### src/rtl/pi_level_sequencer_if.sv
// Handshake bundle for the priority-level sequencer: request/enable/ack
// inputs toward the sequencer, pending/in-progress/grant status back.
interface pi_level_sequencer_if;
  logic       pi_on;
  logic [7:0] req;
  logic [7:0] en;
  logic       ack;
  logic       dismiss;
  logic [7:0] pend;
  logic [7:0] ip;
  logic       any;
  logic       grant_v;
  logic [2:0] grant_lvl;

  modport master (
    output pi_on, req, en, ack, dismiss,
    input  pend, ip, any, grant_v, grant_lvl
  );

  modport slave (
    input  pi_on, req, en, ack, dismiss,
    output pend, ip, any, grant_v, grant_lvl
  );
endinterface

### src/rtl/pi_level_sequencer.sv
// Eight-level priority sequencer. Level 0 is the highest priority. Requests
// latch into pend, one eligible level at a time is offered as a grant, and
// acked levels are tracked in ip until dismissed. Lower-priority levels stay
// blocked while a higher-priority level is in progress.
module pi_level_sequencer (
  input logic                 clk,
  input logic                 rst,
  pi_level_sequencer_if.slave bus
);
  typedef enum logic {IDLE, GRANT} state_t;

  state_t     state;
  logic [7:0] pend_q;
  logic [7:0] ip_q;
  logic       grant_v_q;
  logic [2:0] grant_lvl_q;

  logic [7:0] ip_low;
  logic [7:0] hmask;
  logic [7:0] elig;
  logic [2:0] elig_idx;
  logic [7:0] grant_bit;
  logic [7:0] pend_in;
  logic [7:0] pend_d;
  logic [7:0] ip_d;
  logic       take_ack;
  logic       withdraw;

  // Eligible set: pending, not in progress, and above the highest-priority in-progress level
  always_comb begin
    ip_low = ip_q & (~ip_q + 8'd1);
    // ip_low - 1 wraps to all-ones when nothing is in progress
    hmask  = ip_low - 8'd1;
    elig   = pend_q & ~ip_q & hmask;
  end

  // Lowest-index eligible level (scan from the bottom so the lowest index is written last)
  always_comb begin
    elig_idx = '0;
    for (int unsigned i = 0; i < 8; i++) begin
      if (elig[7 - i]) elig_idx = 3'(7 - i);
    end
  end

  // Next-state values for the pending and in-progress vectors
  always_comb begin
    grant_bit = 8'b1 << grant_lvl_q;
    take_ack  = (state == GRANT) && bus.ack;
    pend_in   = (pend_q | bus.req) & bus.en;
    pend_d    = take_ack ? (pend_in & ~grant_bit) : pend_in;
    withdraw  = (state == GRANT) && !bus.ack && !pend_in[grant_lvl_q];
    ip_d      = (bus.dismiss ? (ip_q & ~ip_low) : ip_q) | (take_ack ? grant_bit : '0);
  end

  // Registered state, pending/in-progress vectors and grant outputs
  always_ff @(posedge clk or posedge rst) begin
    if (rst) begin
      state       <= IDLE;
      pend_q      <= '0;
      ip_q        <= '0;
      grant_v_q   <= 1'b0;
      grant_lvl_q <= '0;
    end else begin
      pend_q <= pend_d;
      ip_q   <= ip_d;
      case (state)
        IDLE: begin
          if (bus.pi_on && (elig != '0)) begin
            grant_lvl_q <= elig_idx;
            grant_v_q   <= 1'b1;
            state       <= GRANT;
          end
        end
        GRANT: begin
          if (take_ack || withdraw) begin
            grant_v_q <= 1'b0;
            state     <= IDLE;
          end
        end
        default: begin
          grant_v_q <= 1'b0;
          state     <= IDLE;
        end
      endcase
    end
  end

  assign bus.pend      = pend_q;
  assign bus.ip        = ip_q;
  assign bus.any       = |elig;
  assign bus.grant_v   = grant_v_q;
  assign bus.grant_lvl = grant_lvl_q;
endmodule
### src/flat_wrapper.sv
// flat-port wrapper written by rule: the top's interface ports become plain ports
module pi_level_sequencer_flat 
  (clk, rst, bus_pi_on, bus_req, bus_en, bus_ack, bus_dismiss, bus_pend, bus_ip, bus_any, bus_grant_v, bus_grant_lvl);
  pi_level_sequencer_if bus_i ();
  input logic clk;
  input logic rst;
  input wire logic [$bits(bus_i.pi_on)-1:0] bus_pi_on;
  input wire logic [$bits(bus_i.req)-1:0] bus_req;
  input wire logic [$bits(bus_i.en)-1:0] bus_en;
  input wire logic [$bits(bus_i.ack)-1:0] bus_ack;
  input wire logic [$bits(bus_i.dismiss)-1:0] bus_dismiss;
  output wire logic [$bits(bus_i.pend)-1:0] bus_pend;
  output wire logic [$bits(bus_i.ip)-1:0] bus_ip;
  output wire logic [$bits(bus_i.any)-1:0] bus_any;
  output wire logic [$bits(bus_i.grant_v)-1:0] bus_grant_v;
  output wire logic [$bits(bus_i.grant_lvl)-1:0] bus_grant_lvl;
  assign bus_i.pi_on = bus_pi_on;
  assign bus_i.req = bus_req;
  assign bus_i.en = bus_en;
  assign bus_i.ack = bus_ack;
  assign bus_i.dismiss = bus_dismiss;
  assign bus_pend = bus_i.pend;
  assign bus_ip = bus_i.ip;
  assign bus_any = bus_i.any;
  assign bus_grant_v = bus_i.grant_v;
  assign bus_grant_lvl = bus_i.grant_lvl;
  pi_level_sequencer u_core (.clk(clk), .rst(rst), .bus(bus_i));
endmodule
### config.mk
export PLATFORM = asap7
export DESIGN_NAME = pi_level_sequencer_flat
export DESIGN_NICKNAME = d
export VERILOG_FILES = /design/src/rtl/pi_level_sequencer_if.sv /design/src/rtl/pi_level_sequencer.sv /design/src/flat_wrapper.sv
export SDC_FILE = /design/constraint.sdc
export NUM_CORES = 1
export LEC_CHECK = 0
export BUFFER_PORTS_ARGS = -buffer_cell BUFx3_ASAP7_75t_R
export CORE_MARGIN = 1
export CORE_UTILIZATION = 40
export CORNER = WC
export CTS_BUF_LIST = BUFx8_ASAP7_75t_R
export DETAILED_ROUTE_END_ITERATION = 10
export PLACE_DENSITY = 0.76
export SYNTH_ARGS = -nofsm -noshare
export SYNTH_HDL_FRONTEND = slang
export SYNTH_SLANG_ARGS = --single-unit
### constraint.sdc
# times in ps, capacitances in fF
create_clock -name clk -period 440 [get_ports clk]
set_clock_uncertainty 10 [all_clocks]
set_input_delay 22 -clock clk [delete_from_list [all_inputs] [get_ports clk]]
set_output_delay 22 -clock clk [all_outputs]
set_load 0.5 [all_outputs]
### asap7_excerpts/config.mk
# Some lines of asap7/config.mk
# The design's config.mk overrides what is set with ?=.
export DONT_USE_CELLS          = *x1p*_ASAP7* *xp*_ASAP7*
export DONT_USE_CELLS          += SDF* ICG*
export PLACE_DENSITY ?= 0.60
export MIN_ROUTING_LAYER       ?= M2
export MIN_CLK_ROUTING_LAYER   ?= M4
export MAX_ROUTING_LAYER       ?= M7
### asap7_excerpts/tech.lef
# Some lines of asap7/lef/asap7_tech_1x_201209.lef
LAYER M1
  TYPE ROUTING ;
  DIRECTION VERTICAL ;
  PITCH 0.036 ;
  WIDTH 0.018 ;
END M1
LAYER M2
  TYPE ROUTING ;
  DIRECTION HORIZONTAL ;
  WIDTH 0.018 ;
  PITCH 0.045 0.036 ;
END M2
LAYER M3
  TYPE ROUTING ;
  DIRECTION VERTICAL ;
  PITCH 0.036 ;
  WIDTH 0.018 ;
END M3
LAYER M4
  TYPE ROUTING ;
  DIRECTION HORIZONTAL ;
  PITCH 0.048 ;
  WIDTH 0.024 ;
END M4
LAYER M5
  TYPE ROUTING ;
  DIRECTION VERTICAL ;
  PITCH 0.048 ;
  WIDTH 0.024 ;
END M5
LAYER M6
  TYPE ROUTING ;
  DIRECTION HORIZONTAL ;
  PITCH 0.064 ;
  WIDTH 0.032 ;
END M6
LAYER M7
  TYPE ROUTING ;
  DIRECTION VERTICAL ;
  PITCH 0.064 ;
  WIDTH 0.032 ;
  TYPE ROUTING ;
  DIRECTION VERTICAL ;
END M7
# Some lines of asap7/lef/asap7sc7p5t_28_R_1x_220121a.lef
SITE asap7sc7p5t
  CLASS CORE ;
  SIZE 0.054 BY 0.270 ;
END asap7sc7p5t
### asap7_excerpts/setRC.tcl
# Some lines of asap7/setRC.tcl
# kohm/um and fF/um, for estimates until the routed wires are extracted.
set_layer_rc -layer M2 -resistance 4.62311E-02 -capacitance 1.84542E-01
set_layer_rc -layer M3 -resistance 3.63251E-02 -capacitance 1.53955E-01
set_layer_rc -layer M4 -resistance 2.03083E-02 -capacitance 1.89434E-01
set_layer_rc -layer M5 -resistance 1.93005E-02 -capacitance 1.71593E-01
set_layer_rc -layer M6 -resistance 1.18619E-02 -capacitance 1.76146E-01
set_layer_rc -layer M7 -resistance 1.25311E-02 -capacitance 1.47030E-01
set_wire_rc -signal -resistance 3.23151E-02 -capacitance 1.73323E-01
set_wire_rc -clock -resistance 5.13971E-02 -capacitance 1.44549E-01
### asap7_excerpts/cells.lib
/* An excerpt, not the whole library; the values are those that the flow read. It holds, for a
   selection of cell families, the type with the most total area after synthesis of run 1. Some
   cells of the worst setup path after layout of run 1 are included. Delay tables are given for some
   arcs of that path, cut to the rows and columns near its slews and loads. Where several tables fit
   an arc's edges, the slowest sets its delay; tables that set no delay on this path are left out.
   The other tables are samples, cut to their first index points. Units and nominal conditions, the
   same in each file, are given once. Other cells, attributes and tables are omitted. */
/* asap7/lib/NLDM/asap7sc7p5t_AO_RVT_SS_nldm_211120.lib.gz */
library (asap7sc7p5t_AO_RVT_SS_nldm_211120) {
  delay_model : table_lookup;
  capacitive_load_unit (1,ff);
  leakage_power_unit : "1pW";
  time_unit : "1ps";
  voltage_unit : "1V";
  nom_temperature : 100;
  nom_voltage : 0.63;
  operating_conditions (PVT_0P63V_100C) {
    process : 1;
    temperature : 100;
    voltage : 0.63;
  }
  lu_table_template (delay_template_7x7_x1) {
    variable_1 : input_net_transition;
    variable_2 : total_output_net_capacitance;
  }
  cell (AO32x1_ASAP7_75t_R) {
    area : 0.11664;
    pin (Y) {
      direction : output;
      function : "(A1 * A2 * A3) + (B1 * B2)";
      timing () {
        related_pin : "A2";
        timing_sense : positive_unate;
        timing_type : combinational;
        when : "(A1 * A3 * B1 * !B2)";
        cell_fall (delay_template_7x7_x1) {
          index_1 ("20, 40");
          index_2 ("1.44, 2.88");
          values ( \
            "50.9727, 59.6455", \
            "55.8392, 64.5135" \
          );
        }
      }
    }
    pin (A1) {
      direction : input;
      capacitance : 0.466978;
    }
    pin (A2) {
      direction : input;
      capacitance : 0.382854;
    }
    pin (A3) {
      direction : input;
      capacitance : 0.431154;
    }
    pin (B1) {
      direction : input;
      capacitance : 0.415392;
    }
    pin (B2) {
      direction : input;
      capacitance : 0.373094;
    }
  }
}
/* asap7/lib/NLDM/asap7sc7p5t_INVBUF_RVT_SS_nldm_220122.lib.gz */
library (asap7sc7p5t_INVBUF_RVT_SS_nldm_211120) {
  lu_table_template (delay_template_7x7_x1) {
    variable_1 : input_net_transition;
    variable_2 : total_output_net_capacitance;
  }
  cell (BUFx3_ASAP7_75t_R) {
    area : 0.08748;
    pin (Y) {
      direction : output;
      function : "A";
      timing () {
        related_pin : "A";
        timing_sense : positive_unate;
        timing_type : combinational;
        cell_fall (delay_template_7x7_x1) {
          index_1 ("10, 20");
          index_2 ("1.44, 2.88, 5.76");
          values ( \
            "26.432, 29.8185, 35.4588", \
            "30.0864, 33.4763, 39.1304" \
          );
        }
      }
    }
    pin (A) {
      direction : input;
      capacitance : 0.587707;
    }
  }
  cell (INVx1_ASAP7_75t_R) {
    area : 0.04374;
    leakage_power () {
      value : 707.158;
    }
    pin (Y) {
      direction : output;
      function : "!A";
    }
    pin (A) {
      direction : input;
      capacitance : 0.578766;
    }
  }
}
/* asap7/lib/NLDM/asap7sc7p5t_OA_RVT_SS_nldm_211120.lib.gz */
library (asap7sc7p5t_OA_RVT_SS_nldm_211120) {
  power_lut_template (power_template_7x7_x1) {
    variable_1 : input_transition_time;
    variable_2 : total_output_net_capacitance;
  }
  cell (OA21x2_ASAP7_75t_R) {
    area : 0.10206;
    leakage_power () {
      value : 2495.68;
    }
    pin (Y) {
      direction : output;
      function : "(A1 * B) + (A2 * B)";
      internal_power () {
        related_pin : "B";
        when : "(!A1 * A2)";
        rise_power (power_template_7x7_x1) {
          index_1 ("5, 10");
          index_2 ("1.44, 2.88, 5.76");
          values ( \
            "0.137654, 0.143701, 0.149335", \
            "0.135728, 0.141562, 0.147293" \
          );
        }
      }
    }
    pin (A1) {
      direction : input;
      capacitance : 0.513005;
    }
    pin (A2) {
      direction : input;
      capacitance : 0.542924;
    }
    pin (B) {
      direction : input;
      capacitance : 0.531608;
    }
  }
}
/* asap7/lib/NLDM/asap7sc7p5t_SEQ_RVT_SS_nldm_220123.lib */
library (asap7sc7p5t_SEQ_RVT_SS_nldm_220123) {
  lu_table_template (delay_template_7x7) {
    variable_1 : input_net_transition;
    variable_2 : total_output_net_capacitance;
  }
  power_lut_template (passive_power_template_7x1) {
    variable_1 : input_transition_time;
  }
  cell (DFFASRHQNx1_ASAP7_75t_R) {
    area : 0.37908;
    leakage_power () {
      value : 4004.39;
    }
    pin (QN) {
      direction : output;
      function : "IQN";
      timing () {
        related_pin : "CLK";
        timing_sense : non_unate;
        timing_type : rising_edge;
        cell_fall (delay_template_7x7) {
          index_1 ("20, 40, 80");
          index_2 ("2.88, 5.76");
          values ( \
            "109.433, 129.978", \
            "116.347, 136.878", \
            "127.4, 147.952" \
          );
        }
      }
    }
    pin (CLK) {
      direction : input;
      capacitance : 0.433982;
      internal_power () {
        when : "(!D * !RESETN * !SETN * !QN)";
        rise_power (passive_power_template_7x1) {
          index_1 ("5, 10");
          values ( \
            "0.212268, 0.210696" \
          );
        }
      }
    }
    pin (D) {
      direction : input;
      capacitance : 0.527811;
    }
    pin (RESETN) {
      direction : input;
      capacitance : 0.704025;
    }
    pin (SETN) {
      direction : input;
      capacitance : 1.02641;
    }
    ff (IQN,IQNN) {
      clear : "!SETN";
      clocked_on : "CLK";
      next_state : "!D";
      preset : "!RESETN";
    }
  }
}
/* asap7/lib/NLDM/asap7sc7p5t_SIMPLE_RVT_SS_nldm_211120.lib.gz */
library (asap7sc7p5t_SIMPLE_RVT_SS_nldm_211120) {
  lu_table_template (delay_template_7x7_x1) {
    variable_1 : input_net_transition;
    variable_2 : total_output_net_capacitance;
  }
  cell (AND3x4_ASAP7_75t_R) {
    area : 0.20412;
    pin (Y) {
      direction : output;
      function : "(A * B * C)";
      timing () {
        related_pin : "A";
        timing_sense : positive_unate;
        timing_type : combinational;
        cell_fall (delay_template_7x7_x1) {
          index_1 ("40, 80, 160");
          index_2 ("2.88, 5.76, 11.52");
          values ( \
            "47.8207, 53.0133, 61.458", \
            "60.7644, 66.1183, 74.786", \
            "78.7685, 84.7119, 94.0069" \
          );
        }
      }
    }
    pin (A) {
      direction : input;
      capacitance : 0.929651;
    }
    pin (B) {
      direction : input;
      capacitance : 0.88764;
    }
    pin (C) {
      direction : input;
      capacitance : 0.919501;
    }
  }
  cell (AND4x2_ASAP7_75t_R) {
    area : 0.11664;
    pin (Y) {
      direction : output;
      function : "(A * B * C * D)";
      timing () {
        related_pin : "D";
        timing_sense : positive_unate;
        timing_type : combinational;
        cell_fall (delay_template_7x7_x1) {
          index_1 ("10, 20");
          index_2 ("1.44, 2.88");
          values ( \
            "28.9735, 33.5245", \
            "32.4683, 37.0086" \
          );
        }
      }
    }
    pin (A) {
      direction : input;
      capacitance : 0.551918;
    }
    pin (B) {
      direction : input;
      capacitance : 0.510145;
    }
    pin (C) {
      direction : input;
      capacitance : 0.506516;
    }
    pin (D) {
      direction : input;
      capacitance : 0.524189;
    }
  }
  cell (OR2x4_ASAP7_75t_R) {
    area : 0.11664;
    pin (Y) {
      direction : output;
      function : "(A) + (B)";
      timing () {
        related_pin : "B";
        timing_sense : positive_unate;
        timing_type : combinational;
        cell_fall (delay_template_7x7_x1) {
          index_1 ("20, 40");
          index_2 ("2.88, 5.76, 11.52");
          values ( \
            "53.5416, 59.776, 69.6947", \
            "59.5258, 65.7632, 75.6741" \
          );
        }
      }
    }
    pin (A) {
      direction : input;
      capacitance : 0.47096;
    }
    pin (B) {
      direction : input;
      capacitance : 0.486329;
    }
  }
}
Yosys cells after proc, flatten, opt, wreduce, memory -nomap -nowiden
Index checks and enable logic that the tools add are counted.
Operators by class
  eq/ne operators: 2
  bitwise gates (word level): 12
  multiplexer cells: 19
  shifts and indexed selects: 1
  $lt $le $gt $ge: 1
  $add $sub $neg: 2
  reduce and logical (&&, ||, !) cells: 11
Operator list (number)
  8-bit bitwise AND: 6
  3-bit two-way mux: 8
  8-bit two-way mux: 3
  8-bit inverter: 3
  8-bit OR: 2
  8-bit by 1-bit adder with 8-bit output, second input constant: 1
  8-bit nonzero test: 1
  8-bit OR reduction: 1
  1-bit by 3-bit left shift with 8-bit output, first input constant: 1
  8-bit by 1-bit subtractor with 8-bit output, second input constant: 1
  1-bit two-way mux: 5
  1-bit logical AND: 4
  3-bit by 4-bit less-than comparator with 1-bit output, second input constant: 1
  1-bit case mux with 2 select lines: 2
  2-bit AND reduction: 2
  1-bit binary-select mux with 3-bit select: 1
  1-bit logical NOT: 2
  2-bit by 1-bit != test with 1-bit output, second input constant: 1
  2-bit != test, second input constant: 1
  1-bit logical OR: 1
  1-bit inverter: 1
Word-level totals
  register bits after elaboration: 21
  word-level logic and storage cells: 53
  output and inout port bits: 21
  input bits: 21

Longest topological paths before layout
Gate-level depths: netlist of run 1.
  depth after elaboration: 13
  depth in mapped cells: 7
  gate-level depth less buffers: 6

Worst setup path before layout of run 1
OpenSTA, ideal clock, no wires.
  path type: register to register
  start: register u_core.ip_q[1], in the netlist u_core.bus.ip[1]
  end: register u_core.grant_lvl_q[2], in the netlist u_core.bus.grant_lvl[2]
  setup time: 33.4 ps
  buffers on the path: 0
  period minus slack after synthesis: 415.1 ps
  cell stages (with the launch flop): 7
  arrival: 371.8 ps
  path slack: 24.9 ps
  required time: 396.6 ps
  cells stage by stage: DFFASRHQNx1 -> AND3x4 -> AND4x2 -> AO32x1 -> OAI21x1 -> AO32x1 -> INVx2
On the way
  word-level cells in the longest chain between the ends: 13
  elaborated cells on any way between the ends: 17
  classes of those cells: 2 x add/sub; 8 x mux; 4 x bitwise; 3 x reduce/logical
Ends and longest elaborated chain
  from (decl): RTL line pi_level_sequencer.sv:14  | logic [7:0] ip_q;
  from (signal assigned): RTL line pi_level_sequencer.sv:65  | ip_q <= ip_d;
  8-bit inverter: RTL line pi_level_sequencer.sv:31, pi_level_sequencer.sv:34
  8-bit by 1-bit adder with 8-bit output: RTL line pi_level_sequencer.sv:31  | ip_low = ip_q & (~ip_q + 8'd1);
  8-bit bitwise AND: RTL line pi_level_sequencer.sv:31
  8-bit by 1-bit subtractor with 8-bit output: RTL line pi_level_sequencer.sv:33  | hmask = ip_low - 8'd1;
  8-bit bitwise AND (*): RTL line pi_level_sequencer.sv:34  | elig = pend_q & ~ip_q & hmask;
  3-bit two-way mux (8 in series): RTL line pi_level_sequencer.sv:41  | if (elig[7 - i]) elig_idx = 3'(7 - i);
  to (signal assigned): RTL line pi_level_sequencer.sv:69  | grant_lvl_q <= elig_idx;
  to (decl): RTL line pi_level_sequencer.sv:16  | logic [2:0] grant_lvl_q;
Mark *: on every way between the ends. The rest lies on a longest branch, timed or not.
A chain may end at the register's enable or synchronous reset.

Worst setup path in the final report of run 1
  start: register u_core.ip_q[0], in the netlist u_core.bus.ip[0]
  end: output bus_any
On the way
  word-level cells in the longest chain between the ends: 6
  elaborated cells on any way between the ends: 7
  classes of those cells: 2 x add/sub; 4 x bitwise; 1 x reduce/logical
Ends and longest elaborated chain
  8-bit inverter: RTL line pi_level_sequencer.sv:31, pi_level_sequencer.sv:34
  8-bit by 1-bit adder with 8-bit output: RTL line pi_level_sequencer.sv:31
  8-bit bitwise AND: RTL line pi_level_sequencer.sv:31
  8-bit by 1-bit subtractor with 8-bit output: RTL line pi_level_sequencer.sv:33
  8-bit bitwise AND (*): RTL line pi_level_sequencer.sv:34
  8-bit OR reduction (*): RTL line pi_level_sequencer.sv:90  | assign bus.any = |elig;
  to (decl): RTL line flat_wrapper.sv:14  | output wire logic [$bits(bus_i.any)-1:0] bus_any;
Marks and branches as above.

The excerpt's cells in the synthesized netlist of run 1
Instances and area
  DFFASRHQNx1: number 21, area of all instances 7.961 sq um
  OA21x2: number 14, area of all instances 1.429 sq um
  INVx1: number 23, area of all instances 1.006 sq um
  AO32x1: number 3, area of all instances 0.350 sq um
  AND4x2: number 2, area of all instances 0.233 sq um
  AND3x4: number 1, area of all instances 0.204 sq um
  BUFx3: number 2, area of all instances 0.175 sq um
  OR2x4: number 1, area of all instances 0.117 sq um
  other types (19): number 69, area of all instances 6.926 sq um
  all cells: number 136, area of all instances 18.400 sq um

Slew, load and delay along the final worst setup path of run 1
With extracted wires. A load is pins plus wire; the timer also models wire resistance, so a delay can differ from the table's value at that load.
Start of the path
  path type: register to output
  launch clock arrival: 62.5 ps
Arcs
  DFFASRHQNx1: timing arc CLK -> QN, edge in and out rise -> fall, input wire delay 0.0 ps, slew at the input 22.5 ps, load capacitance 3.21 fF, arc delay 112.6 ps
  AND3x4: timing arc A -> Y, edge in and out fall -> fall, input wire delay 0.2 ps, slew at the input 63.9 ps, load capacitance 3.19 fF, arc delay 56.0 ps
  AND4x2: timing arc D -> Y, edge in and out fall -> fall, input wire delay 0.2 ps, slew at the input 19.6 ps, load capacitance 2.71 fF, arc delay 36.3 ps
  AO32x1: timing arc A2 -> Y, edge in and out fall -> fall, input wire delay 0.2 ps, slew at the input 21.8 ps, load capacitance 1.52 fF, arc delay 51.8 ps
  OR2x4: timing arc B -> Y, edge in and out fall -> fall, input wire delay 0.1 ps, slew at the input 26.9 ps, load capacitance 1.17 fF, arc delay 51.9 ps
  BUFx3: timing arc A -> Y, edge in and out fall -> fall, input wire delay 0.2 ps, slew at the input 19.9 ps, load capacitance 0.60 fF, arc delay 28.1 ps
At the end point
  arrival: 400.1 ps
  required time: 408.0 ps
  path slack: 7.9 ps

==> results.rst, run 1 <==
.. list-table::
   :header-rows: 1

   * - Metric
     - Value
   * - Crit share post-route
     - a little over nine tenths
   * - Setup violations, final
     - 0
   * - Final design area excluding fillers
     - 26.1 um2
   * - DRC violation count after routing
     - 0
   * - Crit Path Class
     - reg -> out
   * - Post-Syn Instances
     - ~140
   * - DIE WIDTH
     - between 8 and 9 um
   * - Cell Count Post-Placement
     - 246
   * - Number of vias per cell
     - 5.87
   * - Post-synthesis cell type count
     - 27
   * - Power density cells
     - about 8600 nW/um2
   * - Commonest register cell after synthesis
     - DFFASRHQNx1_ASAP7_75t_R
   * - Classification of the worst-slack hold path
     - in -> reg
   * - Final period demand of the worst path
     - approximately 430 ps
   * - Yosys synthesis warning count
     - 1
   * - Sequential area share after synthesis
     - between 40% and 50%
   * - Number of rows created at floorplan
     - 24
   * - Core area
     - 43.7 um2
   * - Starting utilization of the core area
     - 42.1%
   * - Achievable frequency
     - 2310 MHz
   * - Most used standard cells in the synthesized netlist
     - 23 x INVx1_ASAP7_75t_R, 21 x DFFASRHQNx1_ASAP7_75t_R, 14 x OA21x2_ASAP7_75t_R
   * - CTS H-tree lvls
     - 1
   * - Number of global-route vias before repair
     - around 1500
   * - Post-synth design cell area
     - 18.4 um2
   * - Remaining global-route overflow
     - 0
   * - Simple logic cell fraction of the synthesized area
     - 17.2%
   * - CP max FO
     - 5
   * - Full die area
     - 77.1 um2
   * - Routed M4 length
     - about 53 um
   * - Slew Limit Fails
     - 0
   * - Synthesis-stage register bit count
     - 21
   * - Height of the die
     - a little under 9 um
   * - Antenna diodes
     - 0
   * - Aggregate global-route resource usage
     - 7.13%
   * - CP Data Required Time
     - 408 ps
   * - Net count of the finished layout
     - ~240
   * - Wire length on M2
     - around 150 um
   * - Layout cell share with drive strength beyond 1
     - 45.9%
   * - Drt total wl
     - 424 um
   * - Dominant combinational cell family by area after synthesis
     - compound AO/OA/AOI/OAI gates
   * - # clock sinks
     - 21
   * - Detail Placement HPWL
     - 344 um
   * - Clock network latency to the later pin of the worst-skew pair
     - between 60 and 70 ps
   * - XOR/XNOR Fraction of Synth Area
     - 0%
   * - Number of buffers created by CTS
     - 3
   * - Detailed Route Iter0 Violations
     - 50
   * - Number of port buffers
     - 41
   * - Layout overhead on the synthesized area
     - 42.0%
   * - Synthesized-area fraction occupied by adder cells
     - 0%
   * - Top-area cell type share of the netlist area
     - 43.3%
   * - Global-route wire length before repair
     - slightly below 700 um
   * - Post-synthesis average cell area
     - between 0.1 and 0.15 um2
   * - Routed M3 length
     - 202 um
   * - Share of synthesized flip-flops with an asynchronous set or reset
     - 100%
   * - Crit path launch type
     - flip-flop
   * - Worst slew pin tran
     - 148 ps
   * - Register-to-register setup slack
     - 16 ps
   * - Total I/O pin count
     - 42
   * - Weighted congestion reported at the end of routability-driven placement
     - 0.496
   * - Run status
     - complete, no violations
   * - Reported leakage power
     - 281 nW
   * - Worst slew margin
     - between 50 and 60%
   * - Fin. Hold Viols
     - 0
   * - Pin count of the biggest net entering global routing
     - 12
   * - Category of the worst setup path capture point
     - primary output
   * - Cell types occupying the most area after synthesis
     - DFFASRHQNx1_ASAP7_75t_R 43%, OA21x2_ASAP7_75t_R 7.8%, OAI21x1_ASAP7_75t_R 5.7%, INVx1_ASAP7_75t_R 5.5%, AO21x1_ASAP7_75t_R 4.3%
   * - Share of the synthesized area in compound gates (AO/OA/AOI/OAI)
     - 29.6%
   * - Mean routed wirelength per cell
     - 1.58 um
   * - Post-route setup TNS
     - 0 ps
   * - Final antenna-violating net count
     - 0
   * - Clk root buf
     - BUFx8_ASAP7_75t_R
   * - Setup repair after global routing missed its margin
     - false
   * - Via total after detailed routing
     - 1574
   * - End-of-flow core utilization
     - 59.7%
   * - Count of placed standard cells in the final layout, fillers left out
     - between 200 and 300
   * - Max-Cap Viols
     - 0
   * - Count leader, synth
     - INVx1_ASAP7_75t_R
   * - Detailed-router iteration count before antenna repair
     - 2
   * - Clock input transition at the sequential cells of the worst setup and hold paths
     - between 20 and 25 ps
   * - Post-place instance area
     - ~24 um2
   * - TritonCTS clock tree
     - done
   * - Longest Clk Path Bufs
     - 2
   * - Top cell type by total area after synthesis
     - DFFASRHQNx1_ASAP7_75t_R
   * - VDD IR max
     - 2490 uV
   * - CP Data Arrival Time
     - 400 ps
==> layout make-up <==
type / count / area (um2)
clock inverters: 1 / 0.0437
well taps: 48 / 1.40
inverters: 26 / 1.18
flip-flops and latches: 21 / 7.96
repair buffers: 67 / 5.50
fillers: 230 / 17.6
multi-input cells: 81 / 8.60
clock buffers: 3 / 0.525
tie cells: 21 / 0.919
==> repair_timing <==
action | CTS | global route
resized for setup | 0 | 0
setup buffers | 2 | 2
hold buffers | 14 | 0
setup endpoints to repair | 1 | 1
hold endpoints to repair | 25 | 0
==> worst paths after layout <==
| path | startpoint | endpoint | cells past startpoint |
|---|---|---|---|
| worst max-delay path | u_core.bus.ip[0]$_DFF_PP0_ | bus_any | 5 |
| worst min-delay path | bus_en[3] | u_core.bus.pend[3]$_DFF_PP0_ | 3 |
| worst max register to register | u_core.bus.ip[0]$_DFF_PP0_ | u_core.bus.grant_lvl[2]$_DFFE_PP0P_ | 6 |
| worst min register to register | u_core.bus.grant_v$_DFFE_PP0P_ | u_core.bus.grant_v$_DFFE_PP0P_ | 1 |
| max in group asynchronous | rst | u_core.bus.ip[6]$_DFF_PP0_ | 4 |
| min in group asynchronous | rst | u_core.bus.pend[1]$_DFF_PP0_ | 3 |
==> stage by stage <==
stage | power, mW | hold WS, ps | setup slack, ps
floorplan | 0.156 | 31.9 | 24.9
global placement | 0.187 | 39.6 | 24.5
detailed placement | 0.188 | 38.8 | 20.1
CTS | 0.224 | 1.80 | 7.98
global route | 0.234 | 1.56 | 0.827
finish | 0.225 | 1.87 | 7.89
==> state kept, by name, indices dropped and copies added (netlist names) <==
| signal | count |
|---|---|
| u_core.bus.grant_lvl | 3 |
| u_core.bus.ip | 8 |
| u_core.bus.grant_v | 1 |
| u_core.state | 1 |
| u_core.bus.pend | 8 |
==> routing by layer <==
metal,share of wire (%),GRT usage (%)
M7,0,0
M6,0,0
M5,4.7,2.53
M4,13,2.90
M3,48,14.2
M2,35,15.1
==> layout by cell type (no fill, tap or decap), drive strengths merged <==
cell type,count
AND2,6
AND3,7
AND4,5
AO21,9
AO22,3
AO32,3
AOI211,2
AOI22,1
BUF,70
DFFASRHQN,21
INV,27
NAND2,8
NOR2,1
OA21,14
OA211,3
OA22,1
OAI21,9
OAI22,3
OR2,1
OR3,4
OR5,1
TIEHI,21
==> power breakdown <==
| part | internal [mW] | switching, mW |
|---|---|---|
| Sequential | 0.0515 | 0.0130 |
| Clock | 0.0185 | 0.0139 |
| Combinational | 0.0688 | 0.0593 |
| Total | 0.139 | 0.0863 |
==> kinds of logic after synthesis <==
kind of cell    Yosys count
compound gates           48
simple gates             33
other cells               1
buf+inv                  33
flops                    21
==> critical path, stage by stage (launching register included) <==
cell,delay (ps)
DFFASRHQNx1_ASAP7_75t_R,113
AND3x4_ASAP7_75t_R,56
AND4x2_ASAP7_75t_R,36
AO32x1_ASAP7_75t_R,52
OR2x4_ASAP7_75t_R,52
BUFx3_ASAP7_75t_R,28
(Power assumes the default switching activity.)
==> run 2: changes to the inputs <==
==> constraint.sdc (replaced) <==
# times in ps, capacitances in fF
create_clock -name clk -period 440 [get_ports clk]
set_clock_uncertainty 10 [all_clocks]
set_input_delay 110 -clock clk [delete_from_list [all_inputs] [get_ports clk]]
set_output_delay 110 -clock clk [all_outputs]
set_load 0.5 [all_outputs]
==> results.rst, run 2 (same netlist as run 1, synthesis figures left out) <==
.. list-table::
   :header-rows: 1

   * - Metric
     - Value
   * - Run status
     - finished, violations left
   * - Violated checks
     - setup timing
   * - Setup repair after global routing missed its margin
     - true
   * - Slowest cell on the critical path
     - DFFASRHQNx1_ASAP7_75t_R
   * - Final period demand of the worst path
     - ~480 ps
   * - Category of the worst setup path capture point
     - primary output
   * - Crit share post-route
     - 110%
   * - VDD IR max
     - 2030 uV
   * - Clock input transition at the sequential cells of the worst setup and hold paths
     - 23 ps
   * - Number of rows created at floorplan
     - 24
   * - Final WS setup
     - -44.4 ps
   * - Reg2reg end
     - u_core.bus.grant_lvl[2]$_DFFE_PP0P_
   * - Post-place instance area
     - 25.1 um2
   * - Global-route wire length before repair
     - 691 um
   * - Detailed Route Iter0 Violations
     - 22
   * - Switch Pwr
     - 0.0901 mW
   * - Switching Fraction
     - 37.2%
   * - Antenna diodes
     - 0
   * - Crit path to
     - bus_any
   * - Remaining global-route overflow
     - 0
   * - Layout cell share with drive strength beyond 1
     - 47.3%
   * - Number of buffers created by CTS
     - 3
   * - Height of the die
     - between 8 and 9 um
   * - Worst slew pin tran
     - between 100 and 150 ps
   * - Full die area
     - between 70 and 80 um2
   * - Total I/O pin count
     - 42
   * - DRC violation count after routing
     - 0
   * - Worst slew margin
     - 57.2%
   * - Core area
     - 43.7 um2
   * - Cell count of the worst reg-to-reg path
     - 7
   * - Post-cts hold buffer count
     - 0
   * - Via total after detailed routing
     - 1603
   * - Max-Cap Viols
     - 0
   * - Commonest cells after routing, fill and taps aside
     - 45 x BUFx3_ASAP7_75t_R, 24 x INVx1_ASAP7_75t_R, 22 x BUFx2_ASAP7_75t_R
   * - Layout overhead on the synthesized area
     - 44.3%
   * - Detailed-router iteration count before antenna repair
     - 2
   * - Weighted congestion reported at the end of routability-driven placement
     - 0.491
   * - Fill cell total of the finished layout
     - 248
   * - Crit path launch type
     - flip-flop
   * - Power density cells
     - 9130 nW/um2
   * - Crit Path Class
     - reg -> out
   * - TritonCTS clock tree
     - done
   * - Cell Chain, Critical Path
     - AND3x4, AND4x2, AO32x1, OR2x6, BUFx6f
   * - Register-to-register setup slack
     - 18 ps
   * - Mean routed wirelength per cell
     - 1.56 um
   * - Slew Limit Fails
     - 0
   * - Most common cell after layout, fill and taps aside
     - BUFx3_ASAP7_75t_R
   * - Fin. Hold Viols
     - 0
   * - Achievable frequency
     - 2060 MHz
   * - Final design area excluding fillers
     - 26.6 um2
   * - Fraction of power consumed by the clock network
     - 13.3%
   * - Reported leakage power
     - ~300 nW
   * - Final antenna-violating net count
     - 0
   * - Number of vias per cell
     - 5.94
   * - Combinational fraction of design power
     - approximately 61%
   * - CP Data Arrival Time
     - ~360 ps
   * - Drt total wl
     - around 420 um
   * - Detail Placement HPWL
     - 347 um
   * - Clk root buf
     - BUFx8_ASAP7_75t_R
   * - Net count of the finished layout
     - 244
   * - Largest stage delay, worst path
     - 98 ps
   * - Post-route setup TNS
     - -44.4 ps
   * - CTS H-tree lvls
     - 1
   * - Number of port buffers
     - 41
   * - DIE WIDTH
     - about 8.8 um
   * - Pin count of the biggest net entering global routing
     - 12
   * - Aggregate global-route resource usage
     - 7.11%
   * - Fraction of power consumed by sequential logic
     - 25.9%
   * - Longest Clk Path Bufs
     - 2
   * - Classification of the worst-slack hold path
     - in -> reg
   * - # clock sinks
     - 21
   * - Launch point of the worst reg-to-reg path
     - u_core.bus.ip[2]$_DFF_PP0_
   * - Clock network latency to the later pin of the worst-skew pair
     - 64 ps
   * - Starting utilization of the core area
     - a little over two fifths
   * - Internal power summed over all cells
     - 0.152 mW
   * - CP max FO
     - 3
   * - Setup violations, final
     - 1
   * - Worst Setup SP
     - u_core.bus.ip[0]$_DFF_PP0_
   * - CP Data Required Time
     - 320 ps
   * - Number of global-route vias before repair
     - 1486
   * - Final worst hold slack
     - 58.7 ps
-- run 2: final cells by class --
type / instances / area (um2) / area share (%)
well taps: 48 / 1.40 / 5.27
flip-flops and latches: 21 / 7.96 / 30.0
repair buffers: 69 / 5.83 / 22.0
tie cells: 21 / 0.919 / 3.46
clock inverters: 1 / 0.0437 / 0.165
multi-input cells: 81 / 8.69 / 32.7
clock buffers: 3 / 0.525 / 1.98
inverters: 26 / 1.18 / 4.45
-- run 2: power groups by stage --
stage | combinational (mW) | sequential [mW] | clock, mW
floorplan | 0.0947 | 0.0615 | 0
finish | 0.147 | 0.0628 | 0.0323
detailed placement | 0.133 | 0.0635 | 0
CTS | 0.146 | 0.0628 | 0.0328
global route | 0.155 | 0.0636 | 0.0341
global placement | 0.133 | 0.0633 | 0
-- run 2: critical path, delay by kind of cell, from the launching register on --
kind	cells	cell delay (ps)
simple gates	3	127
buf+inv	1	25
compound gates	1	51
flops	1	98
-- run 2: worst min path at each step --
stage / endpoint / slack [ps] / startpoint / cells past startpoint
floorplan: u_core.bus.grant_v$_DFFE_PP0P_ / 73 / u_core.bus.grant_v$_DFFE_PP0P_ / 1
global placement: u_core.bus.grant_v$_DFFE_PP0P_ / 76 / u_core.bus.grant_v$_DFFE_PP0P_ / 1
detailed placement: u_core.bus.grant_v$_DFFE_PP0P_ / 78 / u_core.bus.grant_v$_DFFE_PP0P_ / 1
CTS: u_core.bus.ip[0]$_DFF_PP0_ / 58 / bus_dismiss / 2
global route: u_core.bus.ip[0]$_DFF_PP0_ / 59 / bus_dismiss / 2
finish: u_core.bus.ip[0]$_DFF_PP0_ / 59 / bus_dismiss / 2
-- run 2: repair_timing --
action                                  in CTS  in global routing
pin swaps                                    6                  0
resized for setup                            7                  0
endpoints found under the setup margin       1                  1
setup buffers                                6                  3
-- run 2: metal layers --
metal / GRT usage (%) / wire length [um] / vias to the layer above / share of wire (%)
M7: 0 / 0 / - / 0
M6: 0 / 0 / 0 / 0
M5: 2.53 / 21 / 0 / 5.0
M4: 2.47 / 45 / 22 / 11
M3: 14.5 / 202 / 111 / 48
M2: 15.1 / 154 / 855 / 36
M1: - / - / 615 / -
-- run 2: metrics by stage --
| stage | utilization [%] | power [mW] | setup WS, ps | std cells |
|---|---|---|---|---|
| 2_1_floorplan | - | 0.156 | 15.4 | 156 |
| 3_3_place_gp | 57.4 | 0.197 | 11.2 | 257 |
| 3_5_place_dp | 57.4 | 0.197 | 7.02 | 257 |
| 4_1_cts | 60.2 | 0.241 | -43.7 | 267 |
| 5_1_grt | 60.7 | 0.252 | -52.7 | 270 |
| 6_report | 60.7 | 0.243 | -44.4 | 270 |
